--- src/rtl/barrel_unshifter.sv ---
// Inverse rotator feeding a small valid/ready output FIFO.
// Optional output-handshake counter enabled by defining UNSHIFT_STATS_EN.
module barrel_unshifter #(
  parameter int WIDTH = 4,
  parameter int DEPTH = 2
) (
  input  logic                     clk,
  input  logic                     rst,
  input  logic                     in_valid,
  output logic                     in_ready,
  input  logic [WIDTH-1:0]         in_data,
  input  logic [$clog2(WIDTH)-1:0] in_amt,
  input  logic                     in_dir,
  output logic                     out_valid,
  input  logic                     out_ready,
  output logic [WIDTH-1:0]         out_data,
  output logic [7:0]               stat_words
);

  localparam int AMT_W = $clog2(WIDTH);
  localparam int PTR_W = $clog2(DEPTH);
  localparam int CNT_W = PTR_W + 1;
  localparam logic [CNT_W-1:0] FULL_CNT = CNT_W'(DEPTH);

  // A left rotation by a equals a right rotation by (WIDTH - a) mod WIDTH.
  function automatic logic [WIDTH-1:0] rotate_right(input logic [WIDTH-1:0] d,
                                                    input logic [AMT_W-1:0] a);
    logic [2*WIDTH-1:0] dd;
    dd = {d, d} >> a;
    return dd[WIDTH-1:0];
  endfunction

  logic [WIDTH-1:0] mem_r [DEPTH];
  logic [PTR_W-1:0] wr_ptr_r;
  logic [PTR_W-1:0] rd_ptr_r;
  logic [CNT_W-1:0] count_r;
  logic             in_ready_r;
  logic             out_valid_r;

  logic             push_s;
  logic             pop_s;
  logic [CNT_W-1:0] count_next_s;
  logic [WIDTH-1:0] unshifted_s;

  assign push_s = in_valid && in_ready_r;
  assign pop_s  = out_valid_r && out_ready;

  // Inverse rotation and next occupancy.
  always_comb begin
    unshifted_s  = in_data;
    count_next_s = count_r;
    if (in_dir) begin
      unshifted_s = rotate_right(in_data, in_amt);
    end else begin
      unshifted_s = rotate_right(in_data, {AMT_W{1'b0}} - in_amt);
    end
    case ({push_s, pop_s})
      2'b10:   count_next_s = count_r + CNT_W'(1);
      2'b01:   count_next_s = count_r - CNT_W'(1);
      default: count_next_s = count_r;
    endcase
  end

  // FIFO storage, pointers and registered status flags.
  always_ff @(posedge clk or posedge rst) begin
    if (rst) begin
      for (int i = 0; i < DEPTH; i++) begin
        mem_r[i] <= {WIDTH{1'b0}};
      end
      wr_ptr_r    <= {PTR_W{1'b0}};
      rd_ptr_r    <= {PTR_W{1'b0}};
      count_r     <= {CNT_W{1'b0}};
      in_ready_r  <= 1'b1;
      out_valid_r <= 1'b0;
    end else begin
      if (push_s) begin
        mem_r[wr_ptr_r] <= unshifted_s;
        wr_ptr_r        <= wr_ptr_r + PTR_W'(1);
      end
      if (pop_s) begin
        rd_ptr_r <= rd_ptr_r + PTR_W'(1);
      end
      count_r     <= count_next_s;
      in_ready_r  <= (count_next_s != FULL_CNT);
      out_valid_r <= (count_next_s != {CNT_W{1'b0}});
    end
  end

  assign in_ready  = in_ready_r;
  assign out_valid = out_valid_r;
  assign out_data  = mem_r[rd_ptr_r];

`ifdef UNSHIFT_STATS_EN
  logic [7:0] stat_r;

  // Output handshake counter, wraps modulo 256.
  always_ff @(posedge clk or posedge rst) begin
    if (rst) begin
      stat_r <= 8'd0;
    end else if (pop_s) begin
      stat_r <= stat_r + 8'd1;
    end
  end

  assign stat_words = stat_r;
`else
  assign stat_words = 8'd0;
`endif

endmodule

--- config.mk ---
export PLATFORM = asap7
export DESIGN_NAME = barrel_unshifter
export DESIGN_NICKNAME = d
export VERILOG_FILES = /design/src/rtl/barrel_unshifter.sv
export SDC_FILE = /design/constraint.sdc
export NUM_CORES = 1
export LEC_CHECK = 0
export BUFFER_PORTS_ARGS = -buffer_cell BUFx2_ASAP7_75t_R
export CAP_MARGIN = 0
export CELL_PAD_IN_SITES_DETAIL_PLACEMENT = 0
export CELL_PAD_IN_SITES_GLOBAL_PLACEMENT = 1
export CORE_MARGIN = 0.5
export CORE_UTILIZATION = 41
export CORNER = BC
export DETAILED_ROUTE_END_ITERATION = 10
export PLACE_DENSITY = 0.87
export RECOVER_POWER = 25
export SYNTH_ARGS = -nofsm -noshare
export SYNTH_HDL_FRONTEND = slang
export SYNTH_SLANG_ARGS = --single-unit
--- constraint.sdc ---
# times in ps, capacitances in fF
create_clock -name clk -period 175 [get_ports clk]
set_input_delay 26.25 -clock clk [delete_from_list [all_inputs] [get_ports clk]]
set_output_delay 26.25 -clock clk [all_outputs]
set_load 5 [all_outputs]
==> run metrics, run 1 <==
status finished clean; Worst-path clk slew 19 ps; Critical R2R Launch in_ready; YS warnings 1; Max clock buf depth 2; critical path arrival 141 ps; DRT iter0 DRCs 3; GP Congestion 0.4905; TritonCTS clock tree done; CP startpoint rd_ptr_r; MaxCap Viol Count 0; most common cell after layout, fill and taps aside BUFx2; # rows 20; worst path bufs/invs 2; Tot GR Track Use 6.135%; RSZ-0062 raised after global routing no; Die Y 6.676 um; top post-synthesis cells by area DFFASRHQNx1 40%, AOI21x1 11%, AND2x2 9.3%; Leak 8.331 nW; DRC errors left 0; I/O pin count 25; final cycle utilization of the critical path 95.40%; share of post-route cells with drive strength above 1 37.50%; r2r worst-path depth 5; critical path startpoint category register; Remaining Overflow, GRT 0; FF-to-FF End count_r[1]; crit path to out_data[1]; largest net degree at the start of global routing 15; DPL Wire Length 162 um; Die Area 44.57 um^2; most frequent cells in the layout 20 x BUFx2, 14 x AND2x2, 14 x DFFASRHQNx1, 14 x TIEHIx1, 12 x AOI21x1; router iterations before antenna repair 2; CTS sink count 14; routed length per placed instance 1.097 um; Yosys reg bits 14; clock buffer count from CTS 3; WP depth 4; Filler Cell Count 179; worst hold path type in2async; minimum clock period 166.9 ps; root buf cell BUFx2; Critical Setup Path Class reg2out; vias per cell 5.136; Post-DRT Antenna Nets 0; P&R area growth vs syn 23.40%; Post-Route Skew 2.653 ps; delay-heaviest family, CP flip-flops; Die X 6.676 um; Inserted Diodes 0; CP max stage cell DFFASRHQNx1; PortBufs 16; WP data required 149 ps; Worst slew margin 86.02%; CP Capture Type output pin; Final setup violation count 0; Worst VDD drop 24.17 mV; Post-Syn Area 13.21 um^2; Worst R2R Setup Slack 19 ps; synthesized instance count 104; Seq/Total Area, Yosys 40.18%; Yosys top cell by area DFFASRHQNx1; Core Box Area 30.33 um^2; worst-path fanout max 9; final net count 148; setup TNS 0 ps; top cell type's share of synthesized area 40.18%; Pwr Density 47,110 nW/um^2; final WL 193 um; final core utilization 53.75%; Starting Density 43.56%; Fin. Hold Viols 0; Tightest Pin Transition 44.72 ps; Mean Syn Cell Area 0.1270 um^2; CTS H-tree lvls 1; DR vias 904; Pwr Total 768.0 uW; cells along the critical path BUFx6f -> NAND2x1 -> OA21x2 -> BUFx2; max incr delay on CP 44 ps; max-slew violation count 0; global-route wire length before repair 344 um; latest clock arrival within the worst-skew pair 31 ps; Synth cell types 21; vias in the first global route 920; fmax 5990 MHz
[metal layers]
layer	track usage [%]	routed length [um]
M3	12.90	98
M6	0	0
M7	0	0
M2	13.01	71
M5	3.097	9
M4	1.071	13
[worst min-delay path by stage]
| stage | endpoint | slack (ps) |
|---|---|---|
| after floorplan | count_r[0] | 31 |
| after global placement | count_r[1] | 44 |
| after detailed placement | count_r[1] | 44 |
| after CTS | rd_ptr_r | 8 |
| after global routing | rd_ptr_r | 14 |
| final | rd_ptr_r | 13 |
[stage by stage]
| step | std cells | area [um^2] | setup slack [ps] | hold slack, ps |
|---|---|---|---|---|
| 3_5_place_dp | 171 | 15.78 | 21.07 | 44.45 |
| 6_report | 176 | 16.30 | 8.054 | 13.06 |
| 4_1_cts | 176 | 16.32 | 8.346 | 7.866 |
| 5_1_grt | 176 | 16.30 | 3.061 | 13.62 |
| 3_3_place_gp | 171 | 15.78 | 22.50 | 44.31 |
| 2_1_floorplan | 124 | 14.08 | 17.57 | 30.74 |
[logic make-up after synthesis]
group / after synthesis / share of synthesized area (%)
buf+inv: 24 / 10.93
other cells: 2 / 0.6623
compound gates: 27 / 21.96
xor+xnor: 3 / 3.753
flops: 14 / 40.18
simple gates: 34 / 22.52
[cell usage after synthesis]
master / instances
AND2x2: 14
DFFASRHQNx1: 14
AOI21x1: 12
BUFx2: 10
INVx1: 10
AND3x1: 8
NAND2x1: 6
AO21x1: 5
OA21x2: 5
OR3x1: 4
AO21x2: 2
INVx2: 2
NOR2x1: 2
OA211x2: 2
XNOR2x2: 2
INVx3: 1
INVx4: 1
OAI21x1: 1
TIEHIx1: 1
TIELOx1: 1
XNOR2x1: 1
[worst register-to-register path, stage delays in order, from the launching register on]
cell	delay [ps]
DFFASRHQNx1	59
INVx4	9
OA211x2	32
AND2x2	17
AO21x1	18
XNOR2x1	9
[sequential cells by signal, summed over array words and instances, names as in the netlist]
name and flops:
count_r 2, mem_r 8, wr_ptr_r 1, out_valid 1, in_ready 1, rd_ptr_r 1
[report_power, final]
group	internal (mW)	total, mW	switching [mW]	leakage [nW]
Clock	0.0487	0.0878	0.0391	0.283
Combinational	0.205	0.416	0.211	6.33
Sequential	0.215	0.265	0.0493	1.72
[layout make-up]
type	instances	area, um^2	area share, %
clock buffers	4	0.3937	2.415
inverters	14	0.7144	4.383
multi-input cells	64	6.371	39.09
flip-flops and latches	14	5.307	32.56
well taps	40	1.166	7.156
tie cells	22	0.9623	5.903
repair buffers	18	1.385	8.497
[repair_timing]
item / 4_1_cts / 5_1_grt
endpoints found under the hold margin: 0 / 0
resized for setup: 0 / 0
hold buffers: 0 / 0
setup buffers: 1 / 0
endpoints found under the setup margin: 4 / 0
Note: power is estimated with default switching activity, not from simulation.
==> run 2: changes to the inputs <==
--- a/config.mk
+++ b/config.mk
@@ -6,15 +6,15 @@
 export NUM_CORES = 1
 export LEC_CHECK = 0
 export BUFFER_PORTS_ARGS = -buffer_cell BUFx2_ASAP7_75t_R
-export CAP_MARGIN = 0
+export CAP_MARGIN = 30
 export CELL_PAD_IN_SITES_DETAIL_PLACEMENT = 0
 export CELL_PAD_IN_SITES_GLOBAL_PLACEMENT = 1
 export CORE_MARGIN = 0.5
 export CORE_UTILIZATION = 41
 export CORNER = BC
 export DETAILED_ROUTE_END_ITERATION = 10
+export MAX_ROUTING_LAYER = M5
 export PLACE_DENSITY = 0.87
-export RECOVER_POWER = 25
 export SYNTH_ARGS = -nofsm -noshare
 export SYNTH_HDL_FRONTEND = slang
 export SYNTH_SLANG_ARGS = --single-unit
==> run 2 against run 1 <==
Net effect:
- final area about the same
- sequential power about the same
- register-to-register slack is essentially flat
- flip-flop and latch count is the same
- utilization about the same
- die area unchanged
- critical path depth stayed put
- global-route usage grew 2.2 points
- critical path type unchanged
- sequential share of layout area about the same
- wire length did not move
==> run metrics, run 2 (synthesis results as in run 1) <==
RSZ-0062 raised after global routing no; hold buffer count at CTS 0; placed inst area 15.78 um^2; max-slew violation count 0; clock buffer count from CTS 3; DP Worst Slack 20.97 ps; Post-Route Skew 2.360 ps; Leak 8.353 nW; worst-path fanout max 9; Worst VDD drop 24.72 mV; Remaining Overflow, GRT 0; Reg area 5.307 um^2; cell area after layout 16.32 um^2; DRT iter0 DRCs 2; Die Area 44.57 um^2; Reg with most FFs mem_r; Inserted Diodes 0; CP Capture Type output pin; minimum clock period 167.3 ps; MaxCap Viol Count 0; Pwr Total 768.5 uW; final cycle utilization of the critical path 95.60%; Starting Density 43.56%; max FFs per register 8; root buf cell BUFx2; final WL 193 um; Critical Setup Path Class reg2out; most common cell after layout, fill and taps aside BUFx2; TritonCTS clock tree done; CTS sink count 14; largest net degree at the start of global routing 15; Die X 6.676 um; vias in the first global route 899; I/O pin count 25; WP data required 149 ps; Filler Cell Count 183; critical path startpoint category register; Worst slew margin 86.41%; Die Y 6.676 um; CTS H-tree lvls 1; DPL Wire Length 164.1 um; vias per cell 5.040; fmax 5978 MHz; CP startpoint rd_ptr_r; Post-DRT Antenna Nets 0; GP Congestion 0.4807; status finished clean; # placed instances 171; Final setup violation count 0; # rows 20; r2r worst-path depth 5; most frequent cells in the layout 19 x BUFx2, 14 x AND2x2, 14 x DFFASRHQNx1, 14 x TIEHIx1, 12 x AOI21x1; global-route wire length before repair 350 um; Largest regs mem_r: 8 flops, count_r: 2 flops; routed length per placed instance 1.097 um; Cell Count, Final, Fillers Out 176; final worst slack 7.707 ps; Critical R2R Launch in_ready; router iterations before antenna repair 3; share of post-route cells with drive strength above 1 37.50%; final core utilization 53.80%; Multi-input gate area 6.371 um^2; P&R area growth vs syn 23.51%; Max clock buf depth 2; setup TNS 0 ps; Worst R2R Setup Slack 19 ps; FF-to-FF End count_r[1]; final net count 148; Pwr Density 47,100 nW/um^2; Core Box Area 30.33 um^2; critical path arrival 141 ps; Tot GR Track Use 8.287%; DR vias 887; Worst-path clk slew 19 ps; latest clock arrival within the worst-skew pair 31 ps; CTS resizes 0; hold_ws 6.874 ps; DRC errors left 0; PortBufs 16; Tightest Pin Transition 43.50 ps; Fin. Hold Viols 0; worst hold path type in2async
==> run 2: repair_timing <==
action	CTS	global route
setup buffers	1	0
setup endpoints to repair	4	0
hold endpoints to repair	0	0
==> run 2: worst max-delay path: stages, from the launching register on <==
cell and delay [ps]:
DFFASRHQNx1 44, BUFx6f 19, NAND2x1 10, OA21x2 16
BUFx2 19
==> run 2: how the worst max path moves through the flow <==
stage	end	depth (start not counted)
after global placement	count_r[1]	5
final	out_data[1]	4
after global routing	out_data[3]	4
after detailed placement	count_r[1]	5
after floorplan	count_r[1]	5
after CTS	out_data[1]	4
==> run 2: cell type report <==
| cell class | count | area share, % |
|---|---|---|
| sequential | 14 | 32.53 |
| tap | 40 | 7.149 |
| tie | 22 | 5.898 |
| clock buffer | 4 | 2.413 |
| inverter | 14 | 4.379 |
| timing repair buffer | 18 | 8.579 |
| multi-input combinational | 64 | 39.05 |
==> run 2: where the power goes <==
part / leakage (nW) / switching [mW] / internal (mW)
Clock: 0.283 / 0.0398 / 0.0487
Combinational: 6.35 / 0.210 / 0.205
Sequential: 1.72 / 0.0493 / 0.215
Total: 8.35 / 0.299 / 0.469
==> run 2: routing by layer <==
layer | GRT usage [%] | part of all wire, % | wire, um
M2 | 13.28 | 38 | 73
M3 | 12.75 | 50 | 97
M4 | 1.363 | 5.2 | 10
M5 | 3.996 | 6.2 | 12
M6 | - | 0 | 0
M7 | - | 0 | 0
==> run 3: changes to the inputs <==
==> constraint.sdc (replaced) <==
# times in ps, capacitances in fF
create_clock -name clk -period 175 [get_ports clk]
set_input_delay 35 -clock clk [delete_from_list [all_inputs] [get_ports clk]]
set_output_delay 35 -clock clk [all_outputs]
set_load 10 [all_outputs]
==> run 3 against run 2 <==
Net effect:
- the flow now finishes with violations (setup timing)
- first-iteration DRC count rose to 16 times the previous value
- combinational power increased by 29%
- critical endpoint is now out_data[2]
- clock power up 1%
- total power up 16%
- final cell count up 1.7%
==> run metrics, run 3 (synthesis results as in run 1) <==
placed inst area 15.86 um^2; share of post-route cells with drive strength above 1 38.85%; violated checks setup timing; clock buffer count from CTS 3; Routed M2 length 68 um; max incr delay on CP 45 ps; cell area after layout 16.81 um^2; DRT iter0 DRCs 31; root buf cell BUFx2; Largest regs mem_r: 8 flops, count_r: 2 flops; Die Area 44.57 um^2; Max clock buf depth 2; PortBufs 16; # rows 20; Post-Route Skew 3.032 ps; CP Capture Type output pin; vias per cell 5.061; routed length on M3 109 um; latest clock arrival within the worst-skew pair 32 ps; final core utilization 55.43%; Top Layer Used M5; r2r worst-path depth 5; final worst slack -0.7614 ps; Core Box Area 30.33 um^2; P&R area growth vs syn 27.27%; WP depth 4; max FFs per register 8; MaxCap Viol Count 0; Worst slew margin 86.14%; Die Y 6.676 um; CTS H-tree lvls 1; minimum clock period 175.8 ps; Tot GR Track Use 8.116%; Worst-path clk slew 20 ps; final cycle utilization of the critical path 100.4%; Remaining Overflow, GRT 0; critical path arrival 141 ps; DRC errors left 0; hold_ws 15.48 ps; cells along the critical path BUFx3 -> NAND2x1 -> OA21x2 -> BUFx6f; Post-DRT Antenna Nets 0; Inserted Diodes 0; Pwr Total 889.9 uW; final WL 201 um; Starting Density 43.56%; GP Congestion 0.4967; routed wl M4 9 um; Leak 8.952 nW; final net count 151; I/O pin count 25; router iterations before antenna repair 2; fmax 5690 MHz; status complete, but fails checks; critical path startpoint category register; Reg with most FFs mem_r; CTS sink count 14; Final setup violation count 3; DR vias 906; worst path bufs/invs 2; WP data required 140 ps; Pwr Density 52,930 nW/um^2; Worst VDD drop 30.15 mV; Fin. Hold Viols 0; max-slew violation count 0; global-route wire length before repair 340 um; worst-path fanout max 6; most common cell after layout, fill and taps aside BUFx2; TritonCTS clock tree done; delay-heaviest family, CP flip-flops; CP max stage cell DFFASRHQNx1; worst hold path type in2async; largest net degree at the start of global routing 15; routed length per placed instance 1.123 um; DPL Wire Length 171.1 um; RSZ-0062 raised after global routing yes; vias in the first global route 912; most frequent cells in the layout 15 x BUFx2, 14 x AND2x2, 14 x DFFASRHQNx1, 14 x TIEHIx1, 12 x AOI21x1; Critical Setup Path Class reg2out; Die X 6.676 um; Tightest Pin Transition 44.34 ps
[run 3: cell count changes in the layout (fill, tap and decap cells not counted), sizes merged]
cell	previous run	this run
BUF	22	25
[run 3: layout make-up]
type / instances / area, um^2
Clock buffer: 4 / 0.3937
Fill cell: 185 / 13.52
Inverter: 14 / 0.7144
Multi-Input combinational cell: 64 / 6.371
Sequential cell: 14 / 5.307
Tap cell: 40 / 1.166
Tie cell: 22 / 0.9623
Timing Repair Buffer: 21 / 1.895
[run 3: worst min-delay path, delay by kind of cell]
family	cells	cell delay, ps
buffers and inverters	3	36
[run 3: path summary, 6_finish.rpt]
path | start | endpoint | slack [ps]
setup / recovery | rd_ptr_r | out_data[2] | -0.8
hold / removal | rst | rd_ptr_r | 15
setup reg to reg | in_ready | count_r[1] | 14
hold reg to reg | count_r[1] | count_r[1] | 45
max in group asynchronous | rst | in_ready | 135
min in group clk | out_ready | rd_ptr_r | 32
[run 3: report_power, final]
group / total [mW] / internal [mW] / switching [mW] / leakage (nW)
registers: 0.265 / 0.215 / 0.0501 / 1.72
clock network: 0.0894 / 0.0487 / 0.0406 / 0.283
logic: 0.535 / 0.250 / 0.285 / 6.95
[run 3: routing by layer]
layer / up-vias / track usage [%]
M1: 373 / -
M2: 476 / 11.31
M3: 38 / 13.87
M4: 19 / 1.168
M5: 0 / 4.096
M6: 0 / -
M7: - / -
[run 3: metrics by stage]
step | worst slack, ps | TNS [ps] | std cells
2_1_floorplan | 10.43 | 0 | 124
3_3_place_gp | 17.59 | 0 | 172
3_5_place_dp | 16.00 | 0 | 172
4_1_cts | -1.463 | -1.463 | 178
5_1_grt | -4.989 | -13.16 | 179
6_report | -0.7614 | -1.849 | 179
[run 3: what timing repair did]
item | in CTS | in global routing
endpoints found under the setup margin | 4 | 4
hold buffers | 0 | 0
setup buffers | 2 | 1
cloned | 0 | 0
resized for setup | 11 | 1
pin swaps | 0 | 2
